--- src/rtl/cache_controller.sv ---
// rtl/cache_controller.sv - sequencer for the 2-way write-through cache datapath and its RAM bus
module cache_controller #(
    parameter int LINES = 8,
    parameter int WORDS = 8
) (
    input  logic        clk,
    input  logic        rst,
    input  logic        cpu_req_i,
    input  logic        cpu_we_i,
    input  logic [31:0] cpu_addr_i,
    input  logic [31:0] cpu_wdata_i,
    output logic [31:0] cpu_rdata_o,
    output logic        cpu_ready_o,
    output logic        c_write_o,
    output logic        c_force_write_o,
    output logic        c_ram_buf_write_o,
    output logic        c_read_ram_buf_o,
    output logic        c_pos_o,
    output logic [31:0] c_address_o,
    output logic [31:0] c_data_in_o,
    input  logic        c_hit_i,
    input  logic        c_full_i,
    input  logic        c_empty_i,
    input  logic [31:0] c_data_i,
    input  logic [31:0] c_addr_to_mem_i,
    input  logic [31:0] c_data_to_mem_i,
    output logic        mem_req_o,
    output logic        mem_we_o,
    output logic [31:0] mem_addr_o,
    output logic [31:0] mem_wdata_o,
    input  logic [31:0] mem_rdata_i,
    input  logic        mem_ack_i
);

    localparam int LINE_W = $clog2(LINES);
    localparam int WORD_W = $clog2(WORDS);
    localparam int OFF_W  = WORD_W + 2;

    typedef enum logic [1:0] {
        S_IDLE   = 2'd0,
        S_DRAIN  = 2'd1,
        S_REFILL = 2'd2
    } state_e;

    state_e              state_q, state_d;
    logic [WORD_W-1:0]   cnt_q, cnt_d;
    logic [LINES-1:0]    victim_q, victim_d;
    // Line base latched at miss time so a mid-burst CPU address change cannot corrupt the refill.
    logic [31-OFF_W:0]   base_q, base_d;
    logic [LINE_W-1:0]   line;
    logic [31:0]         refill_addr;

    assign line        = base_q[LINE_W-1:0];
    assign refill_addr = {base_q, cnt_q, 2'b00};

    always_ff @(posedge clk) begin
        if (rst) begin
            state_q  <= S_IDLE;
            cnt_q    <= '0;
            victim_q <= '0;
            base_q   <= '0;
        end else begin
            state_q  <= state_d;
            cnt_q    <= cnt_d;
            victim_q <= victim_d;
            base_q   <= base_d;
        end
    end

    always_comb begin
        state_d           = state_q;
        cnt_d             = cnt_q;
        victim_d          = victim_q;
        base_d            = base_q;
        cpu_rdata_o       = '0;
        cpu_ready_o       = 1'b0;
        c_write_o         = 1'b0;
        c_force_write_o   = 1'b0;
        c_ram_buf_write_o = 1'b0;
        c_read_ram_buf_o  = 1'b0;
        c_pos_o           = 1'b0;
        c_address_o       = cpu_addr_i;
        c_data_in_o       = cpu_wdata_i;
        mem_req_o         = 1'b0;
        mem_we_o          = 1'b0;
        mem_addr_o        = '0;
        mem_wdata_o       = '0;

        if (!rst) begin
            unique case (state_q)
                S_IDLE: begin
                    if (cpu_req_i) begin
                        if (!cpu_we_i) begin
                            if (c_hit_i) begin
                                cpu_ready_o = 1'b1;
                                cpu_rdata_o = c_data_i;
                            end else if (c_empty_i) begin
                                state_d = S_REFILL;
                                base_d  = cpu_addr_i[31:OFF_W];
                                cnt_d   = '0;
                            end else begin
                                // RAM must be current before the line is fetched.
                                state_d = S_DRAIN;
                            end
                        end else if (!c_full_i) begin
                            cpu_ready_o       = 1'b1;
                            c_write_o         = 1'b1;
                            c_ram_buf_write_o = 1'b1;
                        end else begin
                            state_d = S_DRAIN;
                        end
                    end else if (!c_empty_i) begin
                        state_d = S_DRAIN;
                    end
                end

                S_DRAIN: begin
                    mem_req_o   = 1'b1;
                    mem_we_o    = 1'b1;
                    mem_addr_o  = c_addr_to_mem_i;
                    mem_wdata_o = c_data_to_mem_i;
                    if (mem_ack_i) begin
                        c_read_ram_buf_o = 1'b1;
                        state_d          = S_IDLE;
                    end
                end

                S_REFILL: begin
                    mem_req_o  = 1'b1;
                    mem_addr_o = refill_addr;
                    if (mem_ack_i) begin
                        c_write_o       = 1'b1;
                        c_force_write_o = 1'b1;
                        c_pos_o         = victim_q[line];
                        c_address_o     = refill_addr;
                        c_data_in_o     = mem_rdata_i;
                        cnt_d           = cnt_q + 1'b1;
                        if (cnt_q == WORD_W'(WORDS - 1)) begin
                            victim_d[line] = ~victim_q[line];
                            state_d        = S_IDLE;
                        end
                    end
                end

                default: state_d = S_IDLE;
            endcase
        end
    end

endmodule
--- config.mk ---
export PLATFORM = ihp-sg13g2
export DESIGN_NAME = cache_controller
export DESIGN_NICKNAME = d
export VERILOG_FILES = /design/src/rtl/cache_controller.sv
export SDC_FILE = /design/constraint.sdc
export NUM_CORES = 1
export LEC_CHECK = 0
export BUFFER_PORTS_ARGS = -buffer_cell sg13g2_buf_2
export CAP_MARGIN = 20
export CORE_MARGIN = 18
export CORE_UTILIZATION = 30
export CTS_CLUSTER_SIZE = 7
export DETAILED_ROUTE_END_ITERATION = 7
export PLACE_DENSITY = 0.73
export SLEW_MARGIN = 20
export SYNTH_ARGS = -nofsm -noshare
export SYNTH_HDL_FRONTEND = slang
export SYNTH_SLANG_ARGS = --single-unit
--- constraint.sdc ---
create_clock -name clk -period 1.6 [get_ports clk]
set_clock_uncertainty 0.2 [all_clocks]
set_input_delay 0.16 -clock clk [delete_from_list [all_inputs] [get_ports clk]]
set_output_delay 0.16 -clock clk [all_outputs]
set_load 0.01 [all_outputs]
==> results_dict.tcl, run 1 <==
set metrics [dict create \
    outcome "finished clean" \
    power.sequential.fraction_pct 52.4 \
    finalNetCount 1113 \
    power.share.clock_pct 25.4 \
    mappedNetlistArea_sq_um 6150 \
    post_synth.cell_area_avg_sq_um 13.9 \
    synth_area_leaders "sg13g2_dfrbpq_1 (32%), sg13g2_mux2_1 (19%), sg13g2_and2_1 (11%), sg13g2_nand2_1 (7.2%), sg13g2_a21oi_1 (5.8%)" \
    cellInternalPower_mw 2.12 \
    rr_startpoint "state_q[0]" \
    place_area_sq_um 9760 \
    cp_cell_sequence "buf_2, nor2b_2, nand4_1, buf_2, buf_2, nand2_1, a21oi_1, dlygate4sd3_1" \
    finalCritPeriodShare_pct 95.6 \
    tritoncts "done" \
    worstHoldStart "mem_ack_i" \
    min_path_cells 3 \
    synth_commonest_cells "sg13g2_and2_1 (74), sg13g2_mux2_1 (64), sg13g2_nand2_1 (61)" \
    placeableCoreArea_sq_um 19900 \
    wl_per_cell_microns 26.6 \
    io_pins 368 \
    remaining_drc_errors 0 \
    comb_power_share_pct 22.2 \
    min-delay-path-class "in -> reg" \
    routabilityCongestion 0.575 \
    worst_setup_path_startpoint "state_q[0]" \
    total_die_area_sq_um 32100 \
    final-setup-viol-count 0 \
    first_global_vias 4585 \
    pwr_density_cell_nw_per_um2 247 \
    max-vdd-ir-drop_mv 3.76 \
    max_h_tree_level 3 \
    wire_length_of_the_first_global_routing_pass_microns 33500 \
    worst_r2r_endpoint "base_q[20]" \
    path_depth 8 \
    synth_area_leader_cell "sg13g2_dfrbpq_1" \
    power.share.switching_pct 19.4 \
    synth_cells 441 \
    max_stage_delay_ps 370 \
    netlist.area_leader.share_pct 31.9 \
    metal3WireLength_microns 10500 \
    worstSetupStartpointType "flop" \
    rows 37 \
    cp_max_fo 7 \
    net-switching-power_mw 0.512 \
    grt_antenna_before_repair 0 \
    total_leakage_power_nw 654 \
    die_h_microns 179 \
    worst_path_max_delay_cell "sg13g2_dlygate4sd3_1" \
    cap_viol_max_count 0 \
    gr-total-overflow 0 \
    rsz0062_at_grt "yes" \
    crit_top_cell "sg13g2_buf_2" \
    timing.fmax_ghz 0.654 \
    synth-seq-cells 40 \
    worstMarginPinSlew_ps 248 \
    buffer_ports.inserted 367 \
    hold_violations 0 \
    cts.path.max_buffers 2 \
    place_hpwl_microns 20400 \
    drv_slew 0 \
    cts-root-buf "sg13g2_buf_8" \
    clk-insertion-delay-late_ps 170 \
    yosys_warnings 1 \
    clock-sinks 40 \
    chipWidth_microns 179 \
    worst_hold_path_ep "cnt_q[0]" \
    worstRegToRegCells 8 \
    wl_microns 24200 \
    synth.distinct_cells 29 \
    wl_metal2_microns 13300 \
    period_needed_ps 1530 \
    grtUsageTotal_pct 9.22 \
    number_of_antenna_cells_inserted 0 \
    detail-route-antenna-nets 0 \
    via_count 4523 \
    timing_worst_setup_path_type "reg -> reg" \
    cts.clk_slew.worst_paths_ps 30 \
    worst_ep_arrival_time_ps 1380 \
    initial_utilization_pct 30.8 \
    area_growth_syn_to_layout_pct 73.8 \
    finalInstanceArea_sq_um 10700 \
    count_leader_synth "sg13g2_and2_1" \
    num_tap_cells 0 \
    vias_per_cell 4.96 \
    top_ff_cell_synth "sg13g2_dfrbpq_1" \
    drt_iter0_drc 212 \
    critical_path.top_delay_family "buffers and inverters" \
    ys_seq_area_share_pct 31.9 \
    fanout_violations 0 \
    total_power_of_the_final_layout_mw 2.64 \
    setup.worst_path.end_class "flop" \
    metal4_length_microns 420 \
    grt_max_degree 9 \
    cts_buffers 9 \
    worst-path-buf-inv 4 \
    fraction_of_layout_instances_using_a_drive_strength_above_1_pct 44.8 \
    reg2reg_slack_ps 70 \
    critical_path_required_ps 1450 \
    drtPass1Iterations 4 \
    headroom_to_the_max_slew_limit_pct 90.1 \
]
-- final cells by class --
cell class / instances / area [sq um]
tie: 40 / 290
clock buffer: 9 / 212
sequential: 40 / 1960
multi-input combinational: 320 / 3500
timing repair buffer: 463 / 4490
fill: 1195 / 9260
inverter: 39 / 225
-- power groups by stage --
stage,logic [mW],registers (mW),clock network (mW)
floorplan,0.205,1.39,0
global placement,0.518,1.39,0
detailed placement,0.526,1.39,0
CTS,0.574,1.38,0.691
global route,0.628,1.38,0.732
finish,0.585,1.38,0.670
-- what timing repair did --
item / CTS / global route
pin swaps: 1 / 4
hold endpoints to repair: 27 / 0
setup buffers: 1 / 10
hold buffers: 30 / 0
gates resized for setup: 10 / 18
endpoints found under the setup margin: 79 / 87
-- cells in the final DEF (no fill, tap or decap), drive strengths merged --
master	count
a21o	1
a21oi	39
a221oi	1
a22oi	32
and2	74
and4	2
buf	442
dfrbpq	40
dlygate4sd3	30
inv	39
mux2	64
nand2	61
nand2b	3
nand3	3
nand3b	2
nand4	4
nor2	4
nor2b	2
nor3	3
nor4	9
o21ai	11
or2	4
or4	1
tiehi	40
-- cell families after synthesis --
logic type             share of synthesized area [%]
AND/OR/NAND/NOR                                 24.4
AO/OA/AOI/OAI                                   13.5
buffers and inverters                           11.2
multiplexers                                    18.9
flip-flops                                      31.9
other                                          0.118
-- how the worst max path moves through the flow --
stage	slack, ps	end
after floorplan	330	c_data_in_o[10]
after global placement	150	mem_addr_o[16]
after detailed placement	80	mem_addr_o[23]
after CTS	6	c_address_o[28]
after global routing	-10	mem_addr_o[19]
final	70	base_q[20]
-- per-layer routing --
layer	global-route usage, %	vias to the layer above	part of all wire (%)
Metal5	0	-	0.16
Metal2	23.2	2015	55
Metal4	0	2	1.7
Metal3	14.6	90	43
Metal1	-	2416	-
-- worst register-to-register path, stage delays in order, from the launching register on --
cell and delay [ps]:
sg13g2_dfrbpq_1 170, sg13g2_buf_2 90, sg13g2_nor2b_2 80, sg13g2_nand4_1 120, sg13g2_buf_2 150, sg13g2_buf_2 130
sg13g2_nand2_1 50, sg13g2_a21oi_1 50, sg13g2_dlygate4sd3_1 370
-- sequential cells by signal (all words and copies together), names as in the netlist --
name / cells
base_q: 27
cnt_q: 3
state_q: 2
victim_q: 8
-- per-stage QoR --
stage	hold slack (ps)	setup TNS (ps)	worst slack, ps	utilization [%]	std cells
floorplan	65.8	0	334	-	480
global placement	97.8	0	154	48.9	860
detailed placement	110	0	78.9	49.0	861
CTS	31.7	0	6.37	52.7	901
global route	61.2	-42.4	-12.5	53.6	911
finish	45.0	0	70.4	53.6	911
(Power assumes the default switching activity.)
==> run 2, diff against run 1 <==
- ABC_AREA: unset -> 1
- PLACE_DENSITY: 0.73 -> 0.71
==> results_dict.tcl, run 2 <==
set metrics [dict create \
    outcome "finished clean" \
    synth_commonest_cells "sg13g2_inv_1 (74), sg13g2_a21oi_1 (65), sg13g2_o21ai_1 (60)" \
    groute.layer.metal4.usage_pct 0 \
    cts.clk_slew.worst_paths_ps 30 \
    routabilityCongestion 0.608 \
    synth.distinct_cells 25 \
    wire_length_of_the_first_global_routing_pass_microns 34600 \
    synth-seq-cells 40 \
    place_hpwl_microns 21300 \
    vias_per_cell 4.78 \
    synth_cells 549 \
    max_h_tree_level 3 \
    finalCritPeriodShare_pct 96.2 \
    critical_path.top_delay_family "buffers and inverters" \
    grtUsageTotal_pct 8.69 \
    cp_max_fo 7 \
    most_frequent_cells_in_the_layout "sg13g2_buf_2 (378), sg13g2_inv_1 (74), sg13g2_a21oi_1 (65)" \
    regMostFlops "base_q" \
    worstSetupStartpointType "flop" \
    synth_area_leaders "sg13g2_dfrbpq_1 (29%), sg13g2_a21oi_1 (8.7%), sg13g2_mux2_1 (8.5%), sg13g2_o21ai_1 (8.0%), sg13g2_inv_1 (5.9%)" \
    initial_utilization_pct 30.7 \
    remaining_drc_errors 0 \
    global_route.usage.metal2_pct 21.1 \
    rows 39 \
    fanout_violations 0 \
    mappedNetlistArea_sq_um 6790 \
    drt_iter0_drc 201 \
    wl_microns 24500 \
    grt_antenna_before_repair 0 \
    critical_path_required_ps 1240 \
    cap_viol_max_count 0 \
    max_stage_delay_ps 210 \
    timing_worst_setup_path_type "reg -> out" \
    worstMarginPinSlew_ps 273 \
    total_die_area_sq_um 34800 \
    setup_tns_ps 0 \
    min-delay-path-class "in -> reg" \
    buffer_ports.inserted 367 \
    total_power_of_the_final_layout_mw 3.66 \
    setup.worst_path.end_class "output pin" \
    headroom_to_the_max_slew_limit_pct 89.1 \
    grt_use_metal3_pct 14.4 \
    num_tap_cells 0 \
    cts_buffers 9 \
    netlist.area_leader.share_pct 28.8 \
    clk-insertion-delay-late_ps 170 \
    power.share.clock_pct 18.6 \
    ys_seq_area_share_pct 28.8 \
    filler_cell_count 1356 \
    finalNetCount 1207 \
    largest_reg_flops 27 \
    reg_top3 "base_q (27), victim_q (8), cnt_q (3)" \
    period_needed_ps 1540 \
    first_global_vias 4994 \
    grt_max_degree 9 \
    hold_violations 0 \
    total_leakage_power_nw 777 \
    placeableCoreArea_sq_um 22100 \
    io_pins 368 \
    gr-total-overflow 0 \
    drv_slew 0 \
    cts-root-buf "sg13g2_buf_8" \
    net-switching-power_mw 1.07 \
    power.sequential.fraction_pct 40.7 \
    post_synth.cell_area_avg_sq_um 12.4 \
    top_ff_cell_synth "sg13g2_dfrbpq_1" \
    via_count 4801 \
    final-setup-viol-count 0 \
    synth_area_leader_cell "sg13g2_dfrbpq_1" \
    max-vdd-ir-drop_mv 6.17 \
    fraction_of_layout_instances_using_a_drive_strength_above_1_pct 44.7 \
    grt_most_used_layer "Metal2" \
    final_core_utilization_pct 49.2 \
    pwr_density_cell_nw_per_um2 335 \
    leading_cell_type_in_the_layout_fill_and_taps_excluded "sg13g2_buf_2" \
    area_growth_syn_to_layout_pct 60.5 \
    worst_path_max_delay_cell "sg13g2_dfrbpq_2" \
    timing.fmax_ghz 0.650 \
    detail-route-antenna-nets 0 \
    die_h_microns 187 \
    count_leader_synth "sg13g2_inv_1" \
    number_of_antenna_cells_inserted 0 \
    drtPass1Iterations 4 \
    worst-path-buf-inv 5 \
    cellInternalPower_mw 2.58 \
    worst_ep_arrival_time_ps 1180 \
    clock-sinks 40 \
    wl_per_cell_microns 24.4 \
    tritoncts "done" \
    chipWidth_microns 187 \
    cp_cell_sequence "inv_4, nor2_2, nand2_2, nor2_2, buf_8, buf_8, buf_4, mux2_1, buf_2" \
    cts.path.max_buffers 2 \
    hold_worst_slack_ps 8.90 \
    yosys_warnings 1 \
    comb_power_share_pct 40.7 \
    power.share.switching_pct 29.3 \
]
[run 2: cell types whose count changed after synthesis, sizes merged, moves of 12 or more]
cell   before  now
mux2       64   32
inv        39   79
nor2b       2   40
nor3        3   36
a22oi      32    0
and2       74    0
nor2        4   50
nand2      61   73
a21oi      39   73
o21ai      11   60
[run 2: kinds of logic (layout without fill, tap and decap cells)]
kind of cell,count (synthesis),count (layout),share of synthesized area [%]
other,1,40,0.107
AO/OA/AOI/OAI,133,133,18.4
multiplexers,32,32,8.54
buffers and inverters,121,538,15.6
AND/OR/NAND/NOR,222,222,28.5
flip-flops,40,40,28.8
[run 2: area by class of cell]
cell class	count	area (sq um)	area share, %
clock buffers	9	212	1.95
flip-flops and latches	40	1960	18.0
repair buffers	450	4210	38.6
tie cells	40	290	2.66
inverters	79	457	4.19
multi-input cells	387	3770	34.6
[run 2: per-layer routing]
| layer | wire length [microns] | share of wire [%] |
|---|---|---|
| Metal2 | 12700 | 52 |
| Metal3 | 11500 | 47 |
| Metal4 | 316 | 1.3 |
| Metal5 | 0 | 0 |
[run 2: worst paths after layout]
path / from / endpoint / slack, ps / cells after the start
min: cpu_addr_i[31] / base_q[26] / 9 / 3
max reg2reg: state_q[0] / base_q[9] / 320 / 6
min reg2reg: base_q[23] / base_q[23] / 110 / 2
max: state_q[1] / c_data_in_o[7] / 60 / 9
[run 2: power by group through the flow]
stage	Sequential [mW]	Clock, mW	Combinational (mW)
2_1_floorplan	1.49	0	0.794
3_3_place_gp	1.49	0	1.41
3_5_place_dp	1.49	0	1.42
4_1_cts	1.48	0.701	1.47
5_1_grt	1.49	0.744	1.63
6_report	1.49	0.680	1.49
[run 2: timing repair]
action / in CTS / in global routing
resized for setup: 12 / 11
hold buffers: 12 / 0
setup buffers: 1 / 2
pin swaps: 1 / 1
endpoints found under the hold margin: 12 / 0
endpoints found under the setup margin: 56 / 93
[run 2: metrics by stage]
| stage | cells | cell area [sq um] | worst slack (ps) |
|---|---|---|---|
| final | 1005 | 10900 | 60.7 |
| after global routing | 1005 | 10900 | -5.39 |
| after CTS | 1003 | 10800 | 0.781 |
| after detailed placement | 981 | 10400 | 85.0 |
| after global placement | 980 | 10300 | 115 |
| after floorplan | 588 | 7080 | 406 |
[run 2: worst register-to-register path, delay by kind of cell (launching register included)]
family / cells / stage delay, ps
buffers and inverters: 2 / 320
AO/OA/AOI/OAI: 2 / 160
flip-flops: 1 / 200
AND/OR/NAND/NOR: 2 / 260
==> run 3, diff against run 2 <==
- clock period: 1.6 -> 1.9 ns (I/O delays scaled with it)
==> results_dict.tcl, run 3 (synthesized netlist as in run 2, its figures left out) <==
set metrics [dict create \
    grt_max_degree 9 \
    rsz0062_at_grt "no" \
    wl_per_cell_microns 24.3 \
    metal3WireLength_microns 11200 \
    cp_max_fo 8 \
    clock-sinks 40 \
    cts_buffers 9 \
    worst_setup_path_startpoint "state_q[1]" \
    gr-total-overflow 0 \
    cap_viol_max_count 0 \
    drv_slew 0 \
    area_growth_syn_to_layout_pct 54.8 \
    cts.path.max_buffers 2 \
    worstSetupStartpointType "flop" \
    cts.clk_slew.worst_paths_ps 30 \
    min-delay-path-class "in -> reg" \
    clk-insertion-delay-late_ps 170 \
    rr_startpoint "base_q[0]" \
    worst_hold_path_ep "base_q[8]" \
    num_tap_cells 0 \
    metal4_length_microns 97 \
    final-setup-viol-count 0 \
    max_stage_delay_ps 220 \
    routabilityCongestion 0.613 \
    timing_worst_setup_path_type "reg -> out" \
    filler_cell_count 1415 \
    crit_top_cell "sg13g2_nor2_2" \
    period_needed_ps 1760 \
    drtPass1Iterations 4 \
    finalInstanceArea_sq_um 10500 \
    total_die_area_sq_um 34800 \
    worst-path-buf-inv 5 \
    total_leakage_power_nw 785 \
    timing.fmax_ghz 0.568 \
    worstMarginPinSlew_ps 265 \
    wl_microns 23900 \
    grtUsageTotal_pct 8.53 \
    worst_ep_arrival_time_ps 1370 \
    reg_top3 "base_q (27), victim_q (8), cnt_q (3)" \
    wire_length_of_the_first_global_routing_pass_microns 33700 \
    cp_cell_sequence "inv_4, nor2_2, nand2_2, nor2_2, buf_8, buf_4, buf_1, mux2_1, buf_2" \
    critical_path_required_ps 1510 \
    reg2reg_slack_ps 550 \
    headroom_to_the_max_slew_limit_pct 89.4 \
    chipWidth_microns 187 \
    pwr_density_cell_nw_per_um2 285 \
    placeableCoreArea_sq_um 22100 \
    largest_reg_flops 27 \
    cts-root-buf "sg13g2_buf_8" \
    finalCritPeriodShare_pct 92.6 \
    fraction_of_layout_instances_using_a_drive_strength_above_1_pct 43.7 \
    min_path_cells 3 \
    worst_path_max_delay_cell "sg13g2_dfrbpq_1" \
    outcome "finished clean" \
    die_h_microns 187 \
    initial_utilization_pct 30.7 \
    max_h_tree_level 3 \
    detail-route-antenna-nets 0 \
    critical_path.top_delay_family "buffers and inverters" \
    remaining_drc_errors 0 \
    io_pins 368 \
    max-vdd-ir-drop_mv 4.72 \
    setup_tns_ps 0 \
    worstRegToRegCells 7 \
    setup.worst_path.end_class "output pin" \
    hold_violations 0 \
    drt_iter0_drc 157 \
    place_area_sq_um 10300 \
    wl_metal2_microns 12600 \
    finalNetCount 1187 \
    most_frequent_cells_in_the_layout "sg13g2_buf_2 (372), sg13g2_inv_1 (74), sg13g2_a21oi_1 (65)" \
    grt_antenna_before_repair 0 \
    total_power_of_the_final_layout_mw 2.99 \
    regMostFlops "base_q" \
    tritoncts "done" \
    vias_per_cell 4.74 \
    worstHoldStart "cpu_addr_i[13]" \
    first_global_vias 4842 \
    buffer_ports.inserted 367 \
    via_count 4666 \
    topRoutingLayerUsed "Metal4" \
    fanout_violations 0 \
    worst_r2r_endpoint "victim_q[2]" \
    rows 39 \
    leading_cell_type_in_the_layout_fill_and_taps_excluded "sg13g2_buf_2" \
    place_hpwl_microns 21300 \
    number_of_antenna_cells_inserted 0 \
]
run 3: cell count changes in the layout (fill, tap and decap cells not counted):
cell	before	now
sg13g2_dfrbpq_1	38	40
sg13g2_buf_8	16	10
sg13g2_nand2_2	19	18
sg13g2_buf_1	48	55
sg13g2_dfrbpq_2	2	0
sg13g2_dlygate4sd3_1	12	1
sg13g2_buf_2	378	372
sg13g2_nand2_1	54	55
sg13g2_buf_4	5	1
run 3: stage by stage:
stage	cells	hold slack [ps]	setup slack, ps	utilization (%)
finish	985	31.3	140	47.5
global route	985	14.8	10.8	47.5
CTS	985	18.6	100	47.5
detailed placement	975	104	297	46.4
global placement	975	100	330	46.4
floorplan	588	82.3	676	-
run 3: final cells by class:
type	count	area (sq um)	share of cell area, %
timing repair buffer	430	3830	36.4
multi-input combinational	387	3770	35.8
sequential	40	1960	18.6
inverter	79	457	4.35
tie	40	290	2.76
clock buffer	9	212	2.02
run 3: timing repair:
action | in CTS | in global routing
setup buffers | 0 | 0
setup endpoints to repair | 0 | 1
hold buffers | 1 | 0
endpoints found under the hold margin | 1 | 0
gates resized for setup | 0 | 1
run 3: power breakdown:
| group | switching, mW | internal [mW] | total, mW |
|---|---|---|---|
| Clock | 0.215 | 0.347 | 0.562 |
| Sequential | 0.0261 | 1.22 | 1.25 |
| Combinational | 0.638 | 0.544 | 1.18 |
run 3: layer usage:
| metal | GRT usage (%) | vias to the layer above |
|---|---|---|
| Metal4 | 0 | 0 |
| Metal1 | - | 2621 |
| Metal2 | 20.1 | 2009 |
| Metal3 | 14.6 | 36 |
| Metal5 | 0 | - |
run 3: worst max path at each step:
stage                      endpoint  cells past startpoint
CTS                 c_data_in_o[30]                      9
global route          mem_addr_o[1]                      7
finish              c_data_in_o[11]                      9
detailed placement  c_data_in_o[30]                      9
global placement    c_data_in_o[30]                      9
floorplan           c_address_o[14]                      9
run 3: tightest hold or removal path, stage by stage:
cell            delay (ps)
sg13g2_buf_2            60
sg13g2_o21ai_1          90
sg13g2_a21oi_1          30
